## src/rtl/univ_shift_reg_xfer.sv

```systemverilog
`default_nettype none
// ============================================================================
// Module      : univ_shift_reg_xfer
// Description : Parametrised universal shift register with a serial-transfer
//               engine. While idle, the register performs hold, shift,
//               rotate, parallel load or clear, selected by a mode code.
//               A one-shot start loads a word and serialises it over WIDTH
//               cycles. A busy/done handshake frames the transfer.
// Revision    : 1.0 - initial release
// ----------------------------------------------------------------------------
// Parameters
//   WIDTH     register width in bits (must be >= 2)
//   LSB_FIRST 1: transfer shifts right, LSB out first
//             0: transfer shifts left, MSB out first
//   CNT_W     bit-counter width, derived from WIDTH (not overridable)
// Ports
//   CLK       in   rising-edge clock
//   RST       in   asynchronous, active-high reset
//   mode      in   [2:0] register operation while idle
//   par_in    in   [WIDTH-1:0] parallel data for load and start
//   ser_in_l  in   serial bit entering the MSB on a right shift
//   ser_in_r  in   serial bit entering the LSB on a left shift
//   start     in   single-cycle request to load par_in and serialise it
//   par_out   out  [WIDTH-1:0] register contents (registered)
//   ser_out   out  serial output bit (combinational from the register)
//   busy      out  high while a transfer is in progress
//   done      out  one-cycle pulse after the last transfer bit
//   bit_cnt   out  [CNT_W-1:0] index of the bit on ser_out during a
//                  transfer, otherwise 0
// ============================================================================
module univ_shift_reg_xfer #(
  parameter int   WIDTH     = 8,
  parameter bit   LSB_FIRST = 1'b1,
  localparam int  CNT_W     = $clog2(WIDTH)
) (
  input  logic             CLK,
  input  logic             RST,
  input  logic [2:0]       mode,
  input  logic [WIDTH-1:0] par_in,
  input  logic             ser_in_l,
  input  logic             ser_in_r,
  input  logic             start,
  output logic [WIDTH-1:0] par_out,
  output logic             ser_out,
  output logic             busy,
  output logic             done,
  output logic [CNT_W-1:0] bit_cnt
);

  // --------------------------------------------------------------------------
  // Mode encoding (applies only while idle and start is low)
  // --------------------------------------------------------------------------
  localparam logic [2:0] MODE_HOLD   = 3'b000;
  localparam logic [2:0] MODE_SHR    = 3'b001;
  localparam logic [2:0] MODE_SHL    = 3'b010;
  localparam logic [2:0] MODE_LOAD   = 3'b011;
  localparam logic [2:0] MODE_ROTR   = 3'b100;
  localparam logic [2:0] MODE_ROTL   = 3'b101;
  localparam logic [2:0] MODE_CLEAR  = 3'b110;
  // 3'b111 is reserved and decodes as hold through the default branch.

  localparam logic [CNT_W-1:0] LAST_BIT = CNT_W'(WIDTH - 1);

  typedef enum logic [0:0] {
    ST_IDLE = 1'b0,
    ST_XFER = 1'b1
  } state_t;

  state_t           state;
  state_t           state_nxt;
  logic [WIDTH-1:0] reg_nxt;
  logic [CNT_W-1:0] cnt_nxt;
  logic             busy_nxt;
  logic             done_nxt;

  // Candidate register values for each operation.
  logic [WIDTH-1:0] shr_val;
  logic [WIDTH-1:0] shl_val;
  logic [WIDTH-1:0] rotr_val;
  logic [WIDTH-1:0] rotl_val;
  logic [WIDTH-1:0] xfer_val;

  assign shr_val  = {ser_in_l, par_out[WIDTH-1:1]};
  assign shl_val  = {par_out[WIDTH-2:0], ser_in_r};
  assign rotr_val = {par_out[0], par_out[WIDTH-1:1]};
  assign rotl_val = {par_out[WIDTH-2:0], par_out[WIDTH-1]};

  // --------------------------------------------------------------------------
  // Transfer direction: the serial output is always the bit that the next
  // transfer shift pushes out, so ser_out and the shift must agree.
  // --------------------------------------------------------------------------
  generate
    if (LSB_FIRST) begin : g_lsb_first
      assign xfer_val = shr_val;
      assign ser_out  = par_out[0];
    end else begin : g_msb_first
      assign xfer_val = shl_val;
      assign ser_out  = par_out[WIDTH-1];
    end
  endgenerate

  // --------------------------------------------------------------------------
  // Next-state and next-output logic
  // --------------------------------------------------------------------------
  always_comb begin
    state_nxt = state;
    reg_nxt   = par_out;
    cnt_nxt   = bit_cnt;
    busy_nxt  = busy;
    // done is a pulse: it is cleared on every edge that does not set it.
    done_nxt  = 1'b0;

    unique case (state)
      ST_IDLE: begin
        if (start) begin
          // start has priority over any mode operation.
          state_nxt = ST_XFER;
          reg_nxt   = par_in;
          cnt_nxt   = '0;
          busy_nxt  = 1'b1;
        end else begin
          case (mode)
            MODE_HOLD:  reg_nxt = par_out;
            MODE_SHR:   reg_nxt = shr_val;
            MODE_SHL:   reg_nxt = shl_val;
            MODE_LOAD:  reg_nxt = par_in;
            MODE_ROTR:  reg_nxt = rotr_val;
            MODE_ROTL:  reg_nxt = rotl_val;
            MODE_CLEAR: reg_nxt = '0;
            default:    reg_nxt = par_out;
          endcase
        end
      end

      ST_XFER: begin
        // mode and start are deliberately ignored for the whole transfer.
        if (bit_cnt == LAST_BIT) begin
          // The last bit has been on ser_out for a full cycle; the register
          // keeps its final value rather than shifting once more.
          state_nxt = ST_IDLE;
          cnt_nxt   = '0;
          busy_nxt  = 1'b0;
          done_nxt  = 1'b1;
        end else begin
          reg_nxt = xfer_val;
          cnt_nxt = bit_cnt + CNT_W'(1);
        end
      end

      default: begin
        state_nxt = ST_IDLE;
        cnt_nxt   = '0;
        busy_nxt  = 1'b0;
      end
    endcase
  end

  // --------------------------------------------------------------------------
  // State and output registers. Reset is asynchronous so that a transfer is
  // abandoned immediately, with no trailing done pulse.
  // --------------------------------------------------------------------------
  always_ff @(posedge CLK or posedge RST) begin
    if (RST) begin
      state   <= ST_IDLE;
      par_out <= '0;
      bit_cnt <= '0;
      busy    <= 1'b0;
      done    <= 1'b0;
    end else begin
      state   <= state_nxt;
      par_out <= reg_nxt;
      bit_cnt <= cnt_nxt;
      busy    <= busy_nxt;
      done    <= done_nxt;
    end
  end

endmodule
`default_nettype wire

```

## config.mk

```make
export PLATFORM = ihp-sg13g2
export DESIGN_NAME = univ_shift_reg_xfer
export DESIGN_NICKNAME = d
export VERILOG_FILES = /design/src/rtl/univ_shift_reg_xfer.sv
export SDC_FILE = /design/constraint.sdc
export NUM_CORES = 1
export LEC_CHECK = 0
export ABC_AREA = 0
export ABC_CLOCK_PERIOD_IN_PS = 2850
export BUFFER_PORTS_ARGS = -buffer_cell sg13g2_buf_2
export CAP_MARGIN = 20
export CORE_AREA = 18 18 81 84
export DETAILED_ROUTE_END_ITERATION = 12
export DIE_AREA = 0 0 99 102
export HOLD_SLACK_MARGIN = 0.1
export PLACE_DENSITY = 0.67
export SYNTH_ARGS = -nofsm -noshare
export SYNTH_HDL_FRONTEND = slang
export SYNTH_SLANG_ARGS = --single-unit
```

## constraint.sdc

```tcl
create_clock -name CLK -period 2.85 [get_ports CLK]
set_input_delay 0.7125 -clock CLK [delete_from_list [all_inputs] [get_ports CLK]]
set_output_delay 0.7125 -clock CLK [all_outputs]
set_load 0.005 [all_outputs]
```

==> results of run 1 <==
worst max-delay path by stage:
| stage | to | slack [ps] | depth (start not counted) |
|---|---|---|---|
| after CTS | par_out[4]$_DFFE_PP0P_ | 1250 | 8 |
| after floorplan | par_out[6]$_DFFE_PP0P_ | 1390 | 7 |
| after detailed placement | par_out[4]$_DFFE_PP0P_ | 1050 | 8 |
| after global placement | par_out[0]$_DFFE_PP0P_ | 1090 | 6 |
| final | par_out[4]$_DFFE_PP0P_ | 1250 | 8 |
| after global routing | par_out[5]$_DFFE_PP0P_ | 1140 | 8 |
stage by stage:
stage / std cells / hold WS [ps] / total power, uW / cell area, um^2 / setup slack (ps)
2_1_floorplan: 89 / 269.3 / 607.8 / 1412 / 1393
3_3_place_gp: 118 / 269.0 / 708.9 / 1635 / 1093
3_5_place_dp: 118 / 281.8 / 720.3 / 1635 / 1053
4_1_cts: 121 / 302.4 / 777.9 / 1662 / 1254
5_1_grt: 121 / 326.4 / 828.7 / 1662 / 1143
6_report: 121 / 305.2 / 772.3 / 1662 / 1250
cells by family after synthesis:
logic type             share of synthesized area (%)
XOR/XNOR                                       2.057
AND/OR/NAND/NOR                                11.44
AO/OA/AOI/OAI                                  26.19
flip-flops                                     48.61
buffers and inverters                          10.29
multiplexers                                   1.414
worst min-delay path, stage by stage (launching register included):
cell,delay [ps]
sg13g2_dfrbpq_1,200
sg13g2_a21oi_1,50
sg13g2_nor2_1,30
Yosys cell counts (all sizes together):
cell type,instances,share of area [%]
a22oi,16,12
mux2,1,1.4
nand3,1,0.64
buf,4,4.9
nand2,3,1.5
o21ai,7,4.5
xor2,2,2.1
nand4,1,0.77
a221oi,2,2.1
dfrbpq,14,49
and2,2,1.4
nor2,6,3.3
inv,14,5.4
nor2b,4,2.8
a21o,1,0.90
a21oi,10,6.4
nand3b,1,0.90
metal layers:
metal / wire (um) / vias to the layer above / part of all wire [%]
Metal5: 0 / - / 0
Metal4: 57 / 0 / 1.9
Metal3: 1341 / 16 / 44
Metal2: 1665 / 321 / 54
Metal1: - / 390 / -
cell type report:
type	count	area, um^2	share of cell area [%]
flip-flops and latches	14	685.8	41.27
inverters	14	76.20	4.585
multi-input cells	57	580.6	34.93
repair buffers	33	292.1	17.58
clock buffers	3	27.22	1.638
sequential cells by signal (all words and copies together), names as in the netlist:
| name | count |
|---|---|
| state | 1 |
| par_out | 8 |
| busy | 1 |
| bit_cnt | 3 |
| done | 1 |
layout by cell type (no fill, tap or decap), drive strengths merged:
cell,n
nand3b,1
mux2,1
nand3,1
nand4,1
and2,2
nand2,3
xor2,2
a21oi,10
o21ai,7
a21o,1
nor2b,4
inv,14
a22oi,16
dfrbpq,14
buf,36
a221oi,2
nor2,6
where the power goes:
group	internal, uW	switching (uW)
logic	123	125
registers	401	63.4
clock network	21.2	38.5
total	545	227
==> results.py, run 1 <==
metrics = {
    "synthesis": {
        "post_synth_instance_area_um2": 1412,
        "yosysSeqAreaShare_pct": 48.61,
        "yosysWarningCount": 1,
        "synth.lib_cells_used.distinct": 22,
        "syn_avg_cell_area_um2": 15.86,
        "netlist_instances": 89,
        "postSynthNetCount": 105,
        "yosys_reg_bits": 14,
    },
    "global_routing": {
        "globalRoutemetal2Util_pct": 11.42,
        "metal3_usage_pct": 6.726,
        "gr-usage-all-layers_pct": 4.422,
        "grt.busiest_layer": "Metal2",
        "grt_antenna_before_repair": 0,
        "global_route.overflow_total": 0,
        "grt_first_pass_wirelength_um": 4838,
        "vias_in_the_first_global_route": 705,
        "groute.layer.metal4.usage_pct": 0,
        "largest_net_degree_at_the_start_of_global_routing": 9,
    },
    "worst_setup_path": {
        "cp_common_cell": "sg13g2_buf_1",
        "crit_path_start_kind": "primary input",
        "rr_endpoint": "par_out[4]$_DFFE_PP0P_",
        "critPathArrivalTime_ps": 1650,
        "cpLargestDelayFamily": "buffers and inverters",
        "worstSetupEndpointType": "register",
        "rrSetupSlack_ps": 1510,
        "path_max_fanout": 8,
        "wp_data_required_ps": 2900,
        "cp_cell_sequence": "buf_2, nor2_1, mux2_2, a21o_1, buf_1, buf_1, a21oi_1, a22oi_1",
        "timing.rr.start": "bit_cnt[0]$_DFFE_PP0P_",
        "timing.critical_path.from": "mode[2]",
        "timing_worst_setup_path_type": "primary input to register",
        "critPathSlowestCell": "sg13g2_buf_1",
        "crit_path_max_incr_delay_ps": 160,
        "crit_buf_inv": 3,
        "reg2reg_depth": 7,
    },
    "layout": {
        "diodes": 0,
        "fill_cells": 261,
        "post_route_cells_drive_above_1_share_pct": 29.75,
        "final_core_util_pct": 41.45,
        "syn2layout_area_growth_pct": 17.74,
        "finalNetCount": 139,
    },
    "detailed_routing": {
        "detailroute.via_count": 727,
        "drt_drc": 0,
        "wl_um": 3064,
        "wl_per_cell_um": 25.32,
        "detail_route.iter0.violations": 51,
        "final_antenna_net_count": 0,
        "avgViaCountPerCell": 6.008,
        "drt-pass1-iter-count": 4,
    },
    "clock_network": {
        "cts.path.max_buffers": 2,
        "clock_root_buffer": "sg13g2_buf_2",
        "cts_repair_resize_count": 0,
        "worst_skew_pair.late_latency_ps": 180,
        "postCtsHoldBufs": 0,
        "clock_tree_from_tritoncts": "built",
        "path_clk_slew_ps": 80,
        "tritoncts_num_sinks": 14,
        "postCtsSetupRepairBufs": 0,
        "htreeDepth": 1,
        "number_of_buffers_inserted_during_clock_tree_synthesis": 3,
    },
    "floorplan": {
        "die-width_um": 99,
        "fp-row-count": 17,
        "floorplan.die.height_um": 102,
        "num_io_pins": 30,
        "initial_utilization_pct": 35.20,
        "core_region_area_um2": 4010,
        "taps": 0,
        "die-area_um2": 10100,
    },
    "placement": {
        "detailedPlacementHpwl_um": 2467,
        "finalWeightedCongestion": 0.5106,
        "portBuffers": 29,
    },
    "min_path": {
        "type_of_the_most_critical_hold_path": "register to register",
        "hold_start": "busy$_DFFE_PP0P_",
        "min_path_cells": 2,
        "terminating_pin_of_the_worst_hold_path": "busy$_DFFE_PP0P_",
    },
    "sta": {
        "number_of_max_fanout_violations_in_the_final_report": 0,
        "setup_total_negative_slack_ps": 0,
        "finalMaxSlewViolations": 0,
        "fin_crit_sh_pct": 56.15,
        "grt_setup_unrepaired": "false",
        "max_slew.worst_pin.slew_ps": 364.0,
        "clock.fmax_mhz": 624.9,
        "report.final.setup_viol": 0,
        "timing.final.crit_period_ps": 1600,
        "hold_viol": 0,
        "max-slew-margin-rel_pct": 85.48,
        "clock_skew_ps": 5.894,
    },
    "power": {
        "vdd_ir_drop_max_v": 0.002409,
        "power.density_nw_per_um2": 464.7,
        "leakagePower_uw": 0.1520,
    },
    "outcome": {
        "outcome": "finished, final reports clean",
    },
    "run": {
        "max-cap-violations": 0,
    },
}
No activity file was read; power rests on OpenSTA's default activity.
==> run 2, diff against run 1 <==
- ABC_CLOCK_PERIOD_IN_PS: 2850 -> 1300
- PLACE_DENSITY: 0.67 -> 0.7
- clock period: 2.85 -> 1.3 ns (I/O delays scaled with it)
==> run 2 against run 1 <==
Sequential share of layout area fell by 1.3 points. Cell count rose by 5.0%. Cell area up 3.3%.
==> results.py, run 2 (same netlist as run 1, synthesis figures left out) <==
metrics = {
    "outcome": {
        "outcome": "finished, final reports clean",
    },
    "worst_setup_path": {
        "critPathArrivalTime_ps": 1110,
        "critPathSlowestCell": "sg13g2_dfrbpq_1",
        "worstSetupEndpointType": "register",
        "timing_worst_setup_path_type": "register to register",
        "path_max_fanout": 8,
        "crit_path_max_incr_delay_ps": 260,
        "cp_cell_sequence": "nand3_1, nor2_1, a21o_1, buf_4, a21oi_1, a22oi_1",
        "crit_path_start_kind": "register",
        "wp_data_required_ps": 1340,
    },
    "detailed_routing": {
        "detailroute.via_count": 748,
        "wl_um": 2972,
        "final_antenna_net_count": 0,
        "metal4WireLength_um": 70,
        "avgViaCountPerCell": 5.890,
        "detail_route.iter0.violations": 73,
        "wl_per_cell_um": 23.40,
        "drt_drc": 0,
        "metal3_length_um": 1362,
        "wl_metal2_um": 1540,
        "drt-pass1-iter-count": 4,
    },
    "layout": {
        "post_route_cells_drive_above_1_share_pct": 30.71,
        "syn2layout_area_growth_pct": 21.59,
        "largest_register_ffs": 8,
        "number_of_standard_cells_in_the_final_layout_excluding_fillers": 127,
        "diodes": 0,
        "largest_regs": "par_out (8), bit_cnt (3)",
        "layout_common_cells": "34 x sg13g2_buf_2, 16 x sg13g2_a22oi_1, 14 x sg13g2_inv_1, 14 x sg13g2_dfrbpq_1, 10 x sg13g2_a21oi_1",
        "most_common_library_cell_in_the_layout_ignoring_fill_and_taps": "sg13g2_buf_2",
        "finalNetCount": 145,
        "register_with_the_most_flip_flops": "par_out",
    },
    "clock_network": {
        "number_of_buffers_inserted_during_clock_tree_synthesis": 3,
        "cts.path.max_buffers": 2,
        "path_clk_slew_ps": 70,
        "clock_root_buffer": "sg13g2_buf_2",
        "postCtsSetupRepairBufs": 0,
        "postCtsHoldBufs": 0,
        "cts_repair_resize_count": 0,
        "worst_skew_pair.late_latency_ps": 170,
        "tritoncts_num_sinks": 14,
        "htreeDepth": 1,
        "clock_tree_from_tritoncts": "built",
    },
    "sta": {
        "clock_skew_ps": 2.564,
        "fin_crit_sh_pct": 82.05,
        "max_slew.worst_pin.slew_ps": 176.5,
        "number_of_max_fanout_violations_in_the_final_report": 0,
        "finalMaxSlewViolations": 0,
        "max-slew-margin-rel_pct": 92.96,
        "hold_viol": 0,
        "clock.fmax_mhz": 937.5,
        "setup_total_negative_slack_ps": 0,
        "grt_setup_unrepaired": "false",
        "timing.final.crit_period_ps": 1067,
        "report.final.setup_viol": 0,
        "post-route-worst-setup-slack_ps": 233.3,
    },
    "floorplan": {
        "die-width_um": 99,
        "taps": 0,
        "floorplan.die.height_um": 102,
        "initial_utilization_pct": 35.20,
        "fp-row-count": 17,
        "core_region_area_um2": 4010,
        "num_io_pins": 30,
        "die-area_um2": 10100,
    },
    "min_path": {
        "type_of_the_most_critical_hold_path": "register to register",
    },
    "placement": {
        "finalWeightedCongestion": 0.5096,
        "detailedPlacementHpwl_um": 2463,
        "placement.setup.worst_slack_ps": 79.30,
        "portBuffers": 29,
        "post-place-cells": 124,
    },
    "power": {
        "leakagePower_uw": 0.1511,
        "power.density_nw_per_um2": 996.9,
        "vdd_ir_drop_max_v": 0.01856,
    },
    "global_routing": {
        "vias_in_the_first_global_route": 791,
        "grt_antenna_before_repair": 0,
        "grt_first_pass_wirelength_um": 5011,
        "largest_net_degree_at_the_start_of_global_routing": 9,
        "gr-usage-all-layers_pct": 4.485,
        "global_route.overflow_total": 0,
    },
    "run": {
        "max-cap-violations": 0,
    },
}
## run 2: changes by cell type in the layout (fill, tap and decap cells not counted)
cell and change:
sg13g2_buf_1 +3, sg13g2_buf_2 +2, sg13g2_buf_4 +1
## run 2: final timing paths
path	from	end	slack [ps]	depth (start not counted)
setup / recovery	bit_cnt[0]$_DFFE_PP0P_	par_out[2]$_DFFE_PP0P_	230	6
hold / removal	busy$_DFFE_PP0P_	busy$_DFFE_PP0P_	300	2
setup reg to reg	bit_cnt[0]$_DFFE_PP0P_	par_out[2]$_DFFE_PP0P_	230	6
hold reg to reg	busy$_DFFE_PP0P_	busy$_DFFE_PP0P_	300	2
max in group asynchronous	RST	state$_DFF_PP0_	600	3
min in group asynchronous	RST	bit_cnt[0]$_DFFE_PP0P_	490	2
## run 2: stage by stage
| stage | cell area (um^2) | utilization [%] | hold slack, ps | total power, uW |
|---|---|---|---|---|
| after CTS | 1716 | 42.81 | 302.8 | 1727 |
| after floorplan | 1412 | - | 269.3 | 1333 |
| after detailed placement | 1689 | 42.13 | 279.3 | 1600 |
| after global routing | 1716 | 42.81 | 329.3 | 1850 |
| after global placement | 1689 | 42.13 | 274.1 | 1586 |
| final | 1716 | 42.81 | 296.8 | 1711 |
## run 2: critical path: cells and delay by family, from the launching register on
kind / cells / cell delay [ps]
buffers and inverters: 1 / 150
DFF: 1 / 260
AOI/OAI and AO/OA: 3 / 290
and+or+nand+nor: 2 / 240
## run 2: area by class of cell
type,count,area [um^2]
Timing Repair Buffer,39,346.6
Inverter,14,76.20
Multi-Input combinational cell,57,580.6
Fill cell,252,2293
Sequential cell,14,685.8
Clock buffer,3,27.22
## run 2: routing by layer
layer | vias to the layer above | share of wire (%) | track usage (%)
Metal2 | 333 | 52 | 11.10
Metal3 | 13 | 46 | 7.209
Metal4 | 0 | 2.4 | 0
Metal5 | - | 0 | 0
Metal1 | 402 | - | -
## run 2: power by group
| group | internal [uW] | switching, uW | total [uW] |
|---|---|---|---|
| clock network | 46.5 | 80.4 | 127 |
| logic | 292 | 274 | 566 |
| registers | 879 | 139 | 1020 |
==> run 3, diff against run 2 <==
- ABC_AREA: 0 -> 1
- ABC_CLOCK_PERIOD_IN_PS: 1300 -> 900
- PLACE_DENSITY: 0.7 -> 0.75
- clock period: 1.3 -> 0.9 ns (I/O delays scaled with it)
==> run 3 against run 2 <==
The flow now finishes with violations (setup timing). Cell count grew 44%. Sequential share of layout area shrank 8.6 points. Worst hold slack gained 3.4 ps. Die area is the same. Power grew 63%. Utilization grew 12 points. Flip-flop and latch count is the same. Combinational power grew 110%. Clock-buffer cell count is the same. Clock power grew 43%. Synthesized cell count grew 39%. Critical path type unchanged.
==> results.py, run 3 <==
metrics = {
    "outcome": {
        "outcome": "finished with violations",
        "violations": "setup timing",
    },
    "worst_setup_path": {
        "timing_worst_setup_path_type": "register to register",
        "critPathArrivalTime_ps": 1000,
        "wp_data_required_ps": 970,
        "crit_path_start_kind": "register",
        "worstSetupEndpointType": "register",
        "crit_buf_inv": 2,
        "cp_cell_sequence": "buf_1, nor2_2, nand2_2, nor2_2, nor2_2, buf_8, nand3_1, nor2_2, nor2_1",
        "path_max_fanout": 7,
        "cpLargestDelayFamily": "simple AND/OR/NAND/NOR gates",
        "crit_path_max_incr_delay_ps": 230,
        "critPathSlowestCell": "sg13g2_dfrbpq_2",
        "cp_common_cell": "sg13g2_nor2_2",
    },
    "power": {
        "power_switching_share_pct": 29.95,
        "leakagePower_uw": 0.1246,
        "sequentialPowerShare_pct": 51.2,
        "netSwitchingPower_uw": 837.0,
        "power.density_nw_per_um2": 1273,
        "cellInternalPower_uw": 1957,
        "pwr-share-comb_pct": 42.3,
        "clock_power_share_pct": 6.5,
        "vdd_ir_drop_max_v": 0.02239,
    },
    "sta": {
        "hold_viol": 0,
        "post-route-worst-setup-slack_ps": -30.06,
        "max_slew.worst_pin.slew_ps": 207.1,
        "finalMaxSlewViolations": 0,
        "number_of_max_fanout_violations_in_the_final_report": 0,
        "timing.final.crit_period_ps": 930.1,
        "max-slew-margin-rel_pct": 91.74,
        "clock_skew_ps": 3.231,
        "clock.fmax_mhz": 1075,
        "report.final.setup_viol": 8,
        "grt_setup_unrepaired": "true",
        "fin_crit_sh_pct": 103.3,
    },
    "detailed_routing": {
        "drt_drc": 0,
        "drt-pass1-iter-count": 4,
        "final_antenna_net_count": 0,
        "metal4WireLength_um": 49,
        "detail_route.iter0.violations": 38,
        "detailroute.via_count": 928,
        "wl_per_cell_um": 19.98,
        "metal3_length_um": 1488,
        "wl_metal2_um": 2118,
        "wl_um": 3656,
        "avgViaCountPerCell": 5.071,
    },
    "global_routing": {
        "largest_net_degree_at_the_start_of_global_routing": 9,
        "vias_in_the_first_global_route": 952,
        "gr-usage-all-layers_pct": 5.361,
        "global_route.overflow_total": 0,
        "grt_first_pass_wirelength_um": 6026,
        "grt_antenna_before_repair": 0,
    },
    "clock_network": {
        "worst_skew_pair.late_latency_ps": 170,
        "number_of_buffers_inserted_during_clock_tree_synthesis": 3,
        "clock_tree_from_tritoncts": "built",
        "htreeDepth": 1,
        "cts.path.max_buffers": 2,
        "path_clk_slew_ps": 70,
        "postCtsHoldBufs": 0,
        "clock_root_buffer": "sg13g2_buf_2",
        "tritoncts_num_sinks": 14,
    },
    "layout": {
        "seq_area_um2": 687.7,
        "largest_regs": "par_out (8), bit_cnt (3)",
        "final_instance_area_um2": 2195,
        "multi_input_comb_area_um2": 887.2,
        "register_with_the_most_flip_flops": "par_out",
        "finalNetCount": 201,
        "diodes": 0,
        "most_common_library_cell_in_the_layout_ignoring_fill_and_taps": "sg13g2_buf_2",
        "layout_common_cells": "33 x sg13g2_buf_2, 25 x sg13g2_nand2_1, 25 x sg13g2_buf_1",
        "syn2layout_area_growth_pct": 37.97,
        "fill_cells": 246,
        "post_route_cells_drive_above_1_share_pct": 39.34,
        "largest_register_ffs": 8,
    },
    "synthesis": {
        "yosys.area.top_type": "sg13g2_dfrbpq_1",
        "synth.lib_cells_used.distinct": 16,
        "synth_compound_gate_area_share_pct": 6.842,
        "synth_most_common_cell": "sg13g2_nand2_1",
        "yosysSeqAreaShare_pct": 43.10,
        "postSynthNetCount": 140,
        "synthSimpleGateAreaFrac_pct": 43.79,
        "yosysWarningCount": 1,
        "main_combinational_cell_family_by_area_after_synthesis": "simple AND/OR/NAND/NOR gates",
        "netlist_instances": 124,
        "netlist_top_cells_count": "33 x sg13g2_nand2_1, 28 x sg13g2_nor2_1, 14 x sg13g2_dfrbpq_1",
        "post_synth_instance_area_um2": 1591,
        "post-synth-top-area-fraction_pct": 43.10,
        "dominantRegCellSynth": "sg13g2_dfrbpq_1",
        "yosys_reg_bits": 14,
        "muxShareOfSynthArea_pct": 0,
        "syn_avg_cell_area_um2": 12.83,
        "post_synth_main_area_contributors": "sg13g2_dfrbpq_1 43%, sg13g2_nand2_1 15%, sg13g2_nor2_1 13%, sg13g2_a21oi_1 6.8%, sg13g2_nand2_2 4.1%",
        "synth-xor-area-share_pct": 0,
    },
    "floorplan": {
        "die-width_um": 99,
        "initial_utilization_pct": 39.68,
        "floorplan.die.height_um": 102,
        "taps": 0,
        "die-area_um2": 10100,
        "num_io_pins": 30,
        "fp-row-count": 17,
        "core_region_area_um2": 4010,
    },
    "placement": {
        "post_dp_cell_area_um2": 2047,
        "placement.setup.worst_slack_ps": -132.9,
        "finalWeightedCongestion": 0.5103,
        "portBuffers": 29,
        "detailedPlacementHpwl_um": 2937,
    },
    "run": {
        "max-cap-violations": 0,
    },
    "min_path": {
        "type_of_the_most_critical_hold_path": "register to register",
    },
}
==> run 3: cell count changes after synthesis, sizes merged, moves of 4 or more <==
cell,delta
inv,-4
nand2,+36
nand3,+5
nor2,+25
a22oi,-16
o21ai,-7
==> run 3: cells by family after synthesis <==
| kind of cell | count (synthesis) |
|---|---|
| AO/OA/AOI/OAI | 12 |
| flip-flops | 14 |
| buffers and inverters | 12 |
| AND/OR/NAND/NOR | 86 |
==> run 3: cell type report <==
type / count / share of cell area (%)
flip-flops and latches: 14 / 31.32
repair buffers: 58 / 23.88
multi-input cells: 98 / 40.41
inverters: 10 / 3.141
clock buffers: 3 / 1.240
==> run 3: final timing paths <==
check / from / to / slack (ps) / cells past startpoint
setup / recovery: state$_DFF_PP0_ / par_out[1]$_DFFE_PP0P_ / -30 / 9
min in group asynchronous: RST / state$_DFF_PP0_ / 420 / 2
max in group asynchronous: RST / par_out[0]$_DFFE_PP0P_ / 360 / 3
setup reg to reg: state$_DFF_PP0_ / par_out[1]$_DFFE_PP0P_ / -30 / 9
hold / removal: busy$_DFFE_PP0P_ / busy$_DFFE_PP0P_ / 300 / 2
hold reg to reg: busy$_DFFE_PP0P_ / busy$_DFFE_PP0P_ / 300 / 2
==> run 3: through the flow <==
stage,total power (uW),setup TNS (ps),std cells,utilization [%],hold WS [ps]
3_5_place_dp,2461,-948.1,179,51.04,281.2
4_1_cts,2760,-159.3,183,53.71,303.7
5_1_grt,2995,-785.5,183,54.75,315.9
2_1_floorplan,1965,0,124,-,277.6
6_report,2794,-150.5,183,54.75,300.2
3_3_place_gp,2423,-589.4,179,51.04,279.4
==> run 3: timing repair <==
item	4_1_cts	5_1_grt
setup buffers	1	0
setup endpoints to repair	8	9
resized for setup	16	10
pin swaps	7	8
==> run 3: metal layers <==
layer   GRT usage, %  vias up  part of all wire, %
Metal4             0        0                  1.3
Metal2         14.62      402                   58
Metal1             -      518                    -
Metal5             0        -                    0
Metal3         7.544        8                   41
==> run 3: worst min-delay path, stage by stage (launching register included) <==
cell and delay, ps:
sg13g2_dfrbpq_1 200, sg13g2_inv_1 30, sg13g2_a21oi_1 50
==> run 3: power by group through the flow <==
| stage | Sequential, uW | Clock [uW] | Combinational, uW |
|---|---|---|---|
| global placement | 1440 | 0 | 985 |
| global route | 1470 | 213 | 1320 |
| detailed placement | 1440 | 0 | 1020 |
| CTS | 1430 | 191 | 1140 |
| floorplan | 1430 | 0 | 535 |
| finish | 1430 | 182 | 1180 |
